[src/rtl/uart_dbg_pkg.sv]
// Shared constants and types for the UART debug word path.
package uart_dbg_pkg;

    localparam int BYTES_PER_WORD = 4;
    localparam int DATA_WIDTH     = 32;
    localparam int FIFO_DEPTH     = 42;
    localparam int CNT_W          = 6;

    localparam int CLK_FREQ = 200000000;
    localparam int UART_BPS = 115200;

    // ~1 ms of silence, roughly 11 character times at the default rate
    localparam int TIMEOUT_CYCLES = CLK_FREQ / 1000;

    typedef logic [$clog2(BYTES_PER_WORD)-1:0] phase_t;

endpackage

[src/rtl/uart_byte_packer.sv]
// Byte-event detect and little-endian packing of 4 bytes into one word.
// UART_WORD_TIMEOUT_EN adds an idle timeout that discards a partial word.
module uart_byte_packer
    import uart_dbg_pkg::*;
#(
    parameter int TIMEOUT_CYCLES = uart_dbg_pkg::TIMEOUT_CYCLES
) (
    input  logic                  sys_clk,
    input  logic                  sys_rst_n,
    input  logic                  recv_done,
    input  logic [7:0]            recv_data,
    input  logic                  clear,
    output logic                  word_push,
    output logic [DATA_WIDTH-1:0] word,
    output logic [1:0]            byte_phase
);

    logic        done_q;
    phase_t      phase_q, phase_d;
    logic [23:0] pack_q, pack_d;
    logic        byte_evt;
    logic        resync;

    assign byte_evt   = recv_done && !done_q;
    assign word_push  = byte_evt && !clear && (phase_q == 2'd3);
    assign word       = {recv_data, pack_q};
    assign byte_phase = phase_q;

`ifdef UART_WORD_TIMEOUT_EN
    localparam int IDLE_W = $clog2(TIMEOUT_CYCLES + 1);

    logic [IDLE_W-1:0] idle_q, idle_d;

    always_comb begin
        idle_d = '0;
        resync = 1'b0;
        if (!clear && !byte_evt && phase_q != 2'd0) begin
            if (idle_q == IDLE_W'(TIMEOUT_CYCLES - 1))
                resync = 1'b1;
            else
                idle_d = idle_q + 1'b1;
        end
    end

    always_ff @(posedge sys_clk or negedge sys_rst_n) begin
        if (!sys_rst_n)
            idle_q <= '0;
        else
            idle_q <= idle_d;
    end
`else
    assign resync = 1'b0;
`endif

    always_comb begin
        phase_d = phase_q;
        pack_d  = pack_q;
        if (clear || resync) begin
            phase_d = '0;
            pack_d  = '0;
        end else if (byte_evt) begin
            unique case (phase_q)
                2'd0: pack_d[7:0]   = recv_data;
                2'd1: pack_d[15:8]  = recv_data;
                2'd2: pack_d[23:16] = recv_data;
                2'd3: pack_d        = '0;
            endcase
            phase_d = phase_q + 1'b1;
        end
    end

    always_ff @(posedge sys_clk or negedge sys_rst_n) begin
        if (!sys_rst_n) begin
            done_q  <= 1'b0;
            phase_q <= '0;
            pack_q  <= '0;
        end else begin
            done_q  <= recv_done;
            phase_q <= phase_d;
            pack_q  <= pack_d;
        end
    end

endmodule

[src/rtl/uart_word_fifo.sv]
// Packs received UART bytes into words and buffers them in a FWFT FIFO.
// Define UART_WORD_TIMEOUT_EN to drop stale partial words after an idle time.
module uart_word_fifo
    import uart_dbg_pkg::*;
#(
    parameter int DATA_WIDTH     = uart_dbg_pkg::DATA_WIDTH,
    parameter int FIFO_DEPTH     = uart_dbg_pkg::FIFO_DEPTH,
    parameter int CNT_W          = uart_dbg_pkg::CNT_W,
    parameter int TIMEOUT_CYCLES = uart_dbg_pkg::TIMEOUT_CYCLES
) (
    input  logic                  sys_clk,
    input  logic                  sys_rst_n,
    input  logic                  recv_done,
    input  logic [7:0]            recv_data,
    input  logic                  clear,
    output logic [DATA_WIDTH-1:0] word_data,
    output logic                  word_valid,
    input  logic                  word_ready,
    output logic [CNT_W-1:0]      fill_count,
    output logic                  full,
    output logic                  overflow,
    output logic [1:0]            byte_phase
);

    logic                  word_push;
    logic [DATA_WIDTH-1:0] push_word;

    logic [DATA_WIDTH-1:0] mem_q [FIFO_DEPTH];
    logic [CNT_W-1:0]      wr_q, wr_d;
    logic [CNT_W-1:0]      rd_q, rd_d;
    logic [CNT_W-1:0]      cnt_q, cnt_d;
    logic [DATA_WIDTH-1:0] head_q, head_d;
    logic                  ovf_q, ovf_d;
    logic                  pop, push_ok, drop;

    function automatic logic [CNT_W-1:0] ptr_inc(input logic [CNT_W-1:0] p);
        return (p == CNT_W'(FIFO_DEPTH - 1)) ? '0 : p + 1'b1;
    endfunction

    uart_byte_packer #(
        .TIMEOUT_CYCLES (TIMEOUT_CYCLES)
    ) u_packer (
        .sys_clk    (sys_clk),
        .sys_rst_n  (sys_rst_n),
        .recv_done  (recv_done),
        .recv_data  (recv_data),
        .clear      (clear),
        .word_push  (word_push),
        .word       (push_word),
        .byte_phase (byte_phase)
    );

    assign word_valid = (cnt_q != '0);
    assign full       = (cnt_q == CNT_W'(FIFO_DEPTH));
    assign fill_count = cnt_q;
    assign overflow   = ovf_q;
    assign word_data  = head_q;

    // A pop frees a slot, so a push into a full FIFO is kept in that cycle
    assign pop     = word_valid && word_ready && !clear;
    assign push_ok = word_push && (!full || pop);
    assign drop    = word_push && full && !pop;

    always_comb begin
        wr_d   = push_ok ? ptr_inc(wr_q) : wr_q;
        rd_d   = pop ? ptr_inc(rd_q) : rd_q;
        cnt_d  = cnt_q;
        ovf_d  = ovf_q | drop;
        head_d = head_q;
        if (push_ok && !pop)
            cnt_d = cnt_q + 1'b1;
        else if (pop && !push_ok)
            cnt_d = cnt_q - 1'b1;
        // Head register follows the new read slot; a word landing there
        // must bypass the memory since it is written on the same edge.
        if (push_ok && wr_q == rd_d)
            head_d = push_word;
        else if (pop && cnt_q != CNT_W'(1))
            head_d = mem_q[rd_d];
        if (clear) begin
            wr_d   = '0;
            rd_d   = '0;
            cnt_d  = '0;
            ovf_d  = 1'b0;
            head_d = '0;
        end
    end

    always_ff @(posedge sys_clk) begin
        if (push_ok)
            mem_q[wr_q] <= push_word;
    end

    always_ff @(posedge sys_clk or negedge sys_rst_n) begin
        if (!sys_rst_n) begin
            wr_q   <= '0;
            rd_q   <= '0;
            cnt_q  <= '0;
            ovf_q  <= 1'b0;
            head_q <= '0;
        end else begin
            wr_q   <= wr_d;
            rd_q   <= rd_d;
            cnt_q  <= cnt_d;
            ovf_q  <= ovf_d;
            head_q <= head_d;
        end
    end

endmodule

[config.mk]
export PLATFORM = ihp-sg13g2
export DESIGN_NAME = uart_word_fifo
export DESIGN_NICKNAME = d
export VERILOG_FILES = /design/src/rtl/uart_dbg_pkg.sv /design/src/rtl/uart_byte_packer.sv /design/src/rtl/uart_word_fifo.sv
export SDC_FILE = /design/constraint.sdc
export NUM_CORES = 2
export LEC_CHECK = 0
export BUFFER_PORTS_ARGS = -buffer_cell sg13g2_buf_2
export CORE_ASPECT_RATIO = 1.2
export CORE_MARGIN = 20
export CORE_UTILIZATION = 64
export CTS_BUF_LIST = sg13g2_buf_4 sg13g2_buf_8
export DETAILED_ROUTE_END_ITERATION = 10
export GPL_TIMING_DRIVEN = 1
export PLACE_DENSITY_LB_ADDON = 0.15
export SLEW_MARGIN = 10
export SYNTH_ARGS = -nofsm -noshare
export SYNTH_HDL_FRONTEND = slang
export SYNTH_SLANG_ARGS = --single-unit
[constraint.sdc]
create_clock -name sys_clk -period 2.66 [get_ports sys_clk]
set_input_delay 0.399 -clock sys_clk [delete_from_list [all_inputs] [get_ports sys_clk]]
set_output_delay 0.399 -clock sys_clk [all_outputs]
set_load 0.005 [all_outputs]
* Yosys cells after proc, flatten, opt, wreduce, memory -nomap -nowiden
Memory sizes are Yosys's and may differ from the RTL's.
Cells that the tools add are included.
** Cells by class
- $add $sub $neg :: 5
- $mul :: 0
- Divide/modulo/power cells :: 0
- $lt $le $gt $ge :: 0
- Eq/ne operators :: 8
- Shifts and indexed selects :: 0
- Multiplexer cells :: 22
- Bitwise gates (word level) :: 1
- Reduce and logical (&&, ||, !) cells :: 30
** Operators with widths (count)
- two-way mux 32 bit :: 3
- two-way mux 6 bit :: 9
- two-way mux 24 bit :: 2
- case mux 8 bit (2 select lines) :: 3
- adder 6 x 1 -> 6 bit (second input constant) :: 3
- == test 6 bit (second input constant) :: 3
- nonzero test 3 bit :: 5
- logical AND 1 bit :: 12
- == test 6 bit :: 1
- inequality test 6 x 1 -> 1 bit (second input constant) :: 1
- AND reduction 2 bit :: 3
- nonzero test 6 bit :: 1
- subtractor 6 x 1 -> 6 bit (second input constant) :: 1
- zero test 1 bit :: 5
- == test 2 bit (second input constant) :: 2
- two-way mux 2 bit :: 2
- nonzero test 2 bit :: 2
- two-way mux 1 bit :: 3
- adder 2 x 1 -> 2 bit (second input constant) :: 1
- == test 2 x 1 -> 1 bit (second input constant) :: 1
- zero test 2 bit :: 1
- logical OR 1 bit :: 1
- bitwise OR 1 bit :: 1
** Storage, ports and cells
- Flip-flop bits (word level) :: 78
- Bits in latches :: 0
- Memory bits (writable) :: 1344
- Bits in read-only memories :: 0
- Output and inout port bits :: 43
- Memories kept :: 1
** Memory list
- mem_q :: words 42, width 32, read ports 1, clocked after Yosys merged registers in 0, wr ports 1, RTL line uart_word_fifo.sv:28 : logic [DATA_WIDTH-1:0] mem_q [FIFO_DEPTH];

* Logic depth before layout (Yosys ltp)
- Depth in word-level cells :: 10
- Gate-level depth with buffers :: 16
- Gate-level depth less buffers :: 9

* Cells and area by module
From an unflattened synthesis, not the netlist that was laid out.
** Unflattened totals
- Cell total of the unflattened synthesis :: 5215
- Area, all modules :: 122663.6 um^2
** Modules (own cells, without submodules)
- uart_word_fifo :: instances 1, cells each 5096, area an instance 120352.1 um^2
- uart_byte_packer :: instances 1, cells each 119, area an instance 2311.5 um^2

* Worst setup path after synthesis
Ideal clock, no wire load.
- Path kind :: input to register
- Start :: input port clear
- End :: register head_q[30] (netlist: word_data[30])
- Library setup time :: 128 ps
- Data arrival time :: 1854 ps
- Setup slack :: 678 ps
- Stages :: 14
- Buffers on the path :: 6
- Cell sequence :: buf_4 > nand3b_1 > buf_2 > a21oi_2 > buf_8 > and3_2 > xnor2_1 > buf_4 > xnor2_1 > nor4_2 > buf_4 > buf_16 > mux2_1 > o21ai_1
** On the way
- Longest elaborated chain between the ends :: 7
** Ends and longest elaborated chain
- start, declared :: RTL line uart_word_fifo.sv:15 : input logic clear,
- zero test 1 bit :: RTL line uart_byte_packer.sv:25, uart_word_fifo.sv:60
- logical AND 1 bit, on equally long branches :: RTL line uart_word_fifo.sv:60, uart_byte_packer.sv:25
- two-way mux 6 bit (tied with other cells) :: RTL line uart_word_fifo.sv:66 : rd_d = pop ? ptr_inc(rd_q) : rd_q;
- memory (42 x 32 bit) (tied with other cells)
- two-way mux 32 bit or logical AND 1 bit (tied branches) :: RTL line uart_word_fifo.sv:78, uart_word_fifo.sv:76
- two-way mux 32 bit :: RTL line uart_word_fifo.sv:76 : if (push_ok && wr_q == rd_d)
- two-way mux 32 bit :: RTL line uart_word_fifo.sv:80 : if (clear) begin
- end signal, assigned :: RTL line uart_word_fifo.sv:100 : head_q <= '0;
- end signal, assigned :: RTL line uart_word_fifo.sv:106 : head_q <= head_d;
- end, declared :: RTL line uart_word_fifo.sv:32 : logic [DATA_WIDTH-1:0] head_q, head_d;
Parallel ways exist; a longest one is shown, timed or not. The select of a mux whose other input is x is not followed.
A chain may end at the register's enable or synchronous reset.

* Final worst setup path
- Start :: register cnt_q[4] (netlist: fill_count[4])
- End :: register head_q[4] (netlist: word_data[4])
** On the way
- Longest elaborated chain between the ends :: 8
** Ends and longest elaborated chain
- start, declared :: RTL line uart_word_fifo.sv:31 : logic [CNT_W-1:0] cnt_q, cnt_d;
- start signal, assigned :: RTL line uart_word_fifo.sv:104 : cnt_q <= cnt_d;
- nonzero test 6 bit :: RTL line uart_word_fifo.sv:53 : assign word_valid = (cnt_q != '0);
- logical AND 1 bit (2 in series) :: RTL line uart_word_fifo.sv:60 : assign pop = word_valid && word_ready && !clear;
- two-way mux 6 bit or logical OR 1 bit (tied branches) :: RTL line uart_word_fifo.sv:66, uart_word_fifo.sv:61
- memory (42 x 32 bit) (tied with other cells)
- two-way mux 32 bit or logical AND 1 bit (tied branches) :: RTL line uart_word_fifo.sv:78, uart_word_fifo.sv:76
- two-way mux 32 bit :: RTL line uart_word_fifo.sv:76
- two-way mux 32 bit :: RTL line uart_word_fifo.sv:80
Parallel ways exist; a longest one is shown, timed or not. The select of a mux whose other input is x is not followed.

==> results.json <==
{
  "skew_ps": 15.7,
  "die_width_um": 455,
  "synth_compound_area_frac": 0.0929,
  "grt_pass1_wl_um": 430000,
  "tightest_slew_ps": 807,
  "fmaxAchievable_ghz": 0.401,
  "violations": "max-fanout violations",
  "syn-cell-area_mm2": 0.132,
  "synth_comb_area_leader": "multiplexers",
  "drv_slew": 0,
  "cts_tree": "built",
  "clockRootBuffer": "buf_8",
  "die_h_um": 538,
  "critPathKind": "reg2reg",
  "hold_viol_final": 0,
  "cts_sinks": 1422,
  "setup-tns-final_ps": 0,
  "synth_xor_xnor_area_share": 0.00209,
  "fin_nets": 8724,
  "synth-main-ff-cell": "dfrbpq_1",
  "synth_cell_types": 40,
  "vias": 56690,
  "outcome": "finished, violations left",
  "yosysWarnings": 1,
  "cpMaxStageDelayCell": "nand2_1",
  "crit_path_start_kind": "flip-flop",
  "arrival_ps": 2860,
  "post-route-drc-count": 0,
  "die_area_mm2": 0.244,
  "area_growth_syn_to_layout_pct": 13.6,
  "io_pins": 56,
  "wl_per_cell_um": 33.1,
  "drv_fanout": 1,
  "grt_max_degree": 17,
  "cts_max_path_buffers": 4,
  "first_pass_iters": 5,
  "p_leak_uw": 4.26,
  "regToRegSetupSlack_ps": 170,
  "rsz0062_at_grt": "no",
  "synthCells": 6739,
  "start_util": 0.649,
  "fin_crit_ps": 2490,
  "cap_violations": 0,
  "finalCritPeriodShare": 0.937,
  "synth_seq_cells": 1422,
  "yosys-top-cells-area": "dfrbpq_1 53%, mux2_1 19%, nand2_1 5.5%",
  "htreeDepth": 5,
  "cp_data_required_time_ps": 3030,
  "syn_avg_cell_area_um2": 19.6,
  "clk_pin_slew_ps": 30,
  "grt_pass1_vias": 55983,
  "nWellTaps": 0,
  "yosysTopAreaCell": "dfrbpq_1",
  "drt_iter0_drc": 4176,
  "rr_startpoint": "fill_count[4]$_DFFE_PN0P_",
  "hold_path.class": "in2reg",
  "min_from": "recv_data[3]",
  "max_stage_delay_ps": 350,
  "clock_latency_ps": 500,
  "worstRegToRegCells": 15,
  "vdd_drop_max_mv": 9.37,
  "worstReg2RegEnd": "word_data[4]$_DFFE_PN0P_",
  "track_usage": 0.149,
  "cpMostUsedCell": "buf_1",
  "power.density_mw_per_mm2": 315,
  "synth.area.mux_share": 0.190,
  "fp-row-count": 130,
  "synth-simple-area-share": 0.119,
  "antenna_found_initial": 2,
  "hold_depth": 2,
  "drive_gt1_frac": 0.0756,
  "hold_ws_ps": 144,
  "path_cells": "nor4_2, buf_2, a21oi_2, buf_1, buf_1, nand2_1, buf_1, nand2_1, buf_2, buf_1, o21ai_1, nor2_1, o21ai_1, and4_1, o21ai_1",
  "hpwl_um": 222000,
  "cp-end-kind": "flip-flop",
  "gr-total-overflow": 0,
  "ant_nets": 0,
  "utilization": 0.737,
  "gp_congestion": 0.536,
  "wl_um": 289000,
  "via_per_inst": 6.50,
  "slew_headroom": 0.678,
  "numCtsBuffers": 227,
  "synth_top_area_share": 0.528,
  "setup_viol": 0,
  "core-area_mm2": 0.204,
  "hold_end": "mem_q[8][27]$_DFFE_PP_",
  "worstPathMaxFanout": 8,
  "io_buffer_count": 55,
  "yosysSeqAreaShare": 0.528
}
worst max path at each step:
stage	end	slack, ps	startpoint
finish	word_data[4]$_DFFE_PN0P_	170	fill_count[4]$_DFFE_PN0P_
global route	word_data[16]$_DFFE_PN0P_	5	fill_count[4]$_DFFE_PN0P_
CTS	word_data[27]$_DFFE_PN0P_	100	fill_count[4]$_DFFE_PN0P_
detailed placement	word_data[10]$_DFFE_PN0P_	4	clear
global placement	word_data[10]$_DFFE_PN0P_	50	clear
floorplan	word_data[30]$_DFFE_PN0P_	680	clear
flip-flops by register name, indices dropped and copies added (netlist names):
register and flops:
mem_q 1344, word_data 32, u_packer.pack_q 24, fill_count 6
rd_q 6, wr_q 6, u_packer.byte_phase 2, overflow 1
u_packer.done_q 1
cell families (layout without fill, tap and decap cells):
| group | count (synthesis) | count (layout) |
|---|---|---|
| and+or+nand+nor | 1912 | 1912 |
| DFF | 1422 | 1422 |
| muxes | 1383 | 1383 |
| AOI/OAI and AO/OA | 1130 | 1130 |
| buffers and inverters | 872 | 1515 |
| xor gates and xnor gates | 19 | 19 |
| other | 1 | 1345 |
final cells by class:
cell class | instances | area [µm²]
repair buffers | 1190 | 11000
multi-input cells | 4444 | 53400
clock inverters | 2 | 10.9
tie cells | 1344 | 9750
clock buffers | 241 | 5680
inverters | 82 | 448
diodes | 1 | 5.44
flip-flops and latches | 1422 | 69700
fillers | 8551 | 53600
placed cells by master, fill, tap and decap left out, types with 93 or more instances in the layout:
cell type  count
mux2_1      1381
nor3_1       176
a21oi_1      339
buf_1        790
a22oi_1      130
a221oi_1     298
buf_8        327
nor2_1       234
tiehi       1344
dfrbpq_1    1422
buf_2        261
nand2_1     1000
nand3_1      247
o21ai_1      321
nand4_1       93
cell usage after synthesis, types with 6 or more instances:
master and count:
a21o_1 40, a21oi_1 339, a221oi_1 298, a22oi_1 130, and2_1 25, and3_1 30, and4_1 34, buf_1 302
buf_16 8, buf_2 256, buf_4 181, buf_8 43, dfrbpq_1 1422, inv_1 81, mux2_1 1381, nand2_1 1000
nand3_1 247, nand4_1 93, nor2_1 235, nor2b_1 11, nor3_1 176, nor3_2 6, o21ai_1 321, or2_1 31
xnor2_1 13, xor2_1 6
per-stage QoR:
| stage | power [µW] | worst slack [ps] | std cells | instance area (µm²) |
|---|---|---|---|---|
| final | 47200 | 167 | 8726 | 150000 |
| after global routing | 48400 | 4.95 | 8725 | 150000 |
| after CTS | 47000 | 102 | 8723 | 150000 |
| after detailed placement | 35200 | 3.98 | 8479 | 144000 |
| after global placement | 35100 | 53.0 | 8479 | 144000 |
| after floorplan | 33100 | 678 | 8082 | 142000 |
power by group:
group          switching (µW)  internal (µW)  total, µW
logic                    3770           1960       5730
registers                 226          29100      29300
clock network            5450           6680      12100
total                    9440          37700      47200
timing repair:
action                                 in CTS  in global routing
hold buffers                                1                  0
endpoints found under the hold margin       1                  0
setup buffers                               0                  2
gates resized for setup                     0                  1
setup endpoints to repair                   0                 16
critical path: cells and delay by family (launching register included):
family	cells	cell delay (ps)
AND/OR/NAND/NOR	5	850
buffers and inverters	6	920
flip-flops	1	230
AO/OA/AOI/OAI	4	360
metal layers:
layer	share of wire	track usage	wire, µm	up-vias
Metal1	-	-	-	27651
Metal2	0.50	0.366	143000	26479
Metal3	0.43	0.232	125000	2515
Metal4	0.068	0.0111	19600	45
Metal5	0.0033	0.00146	940	-
No activity file was read; power rests on OpenSTA's default activity.
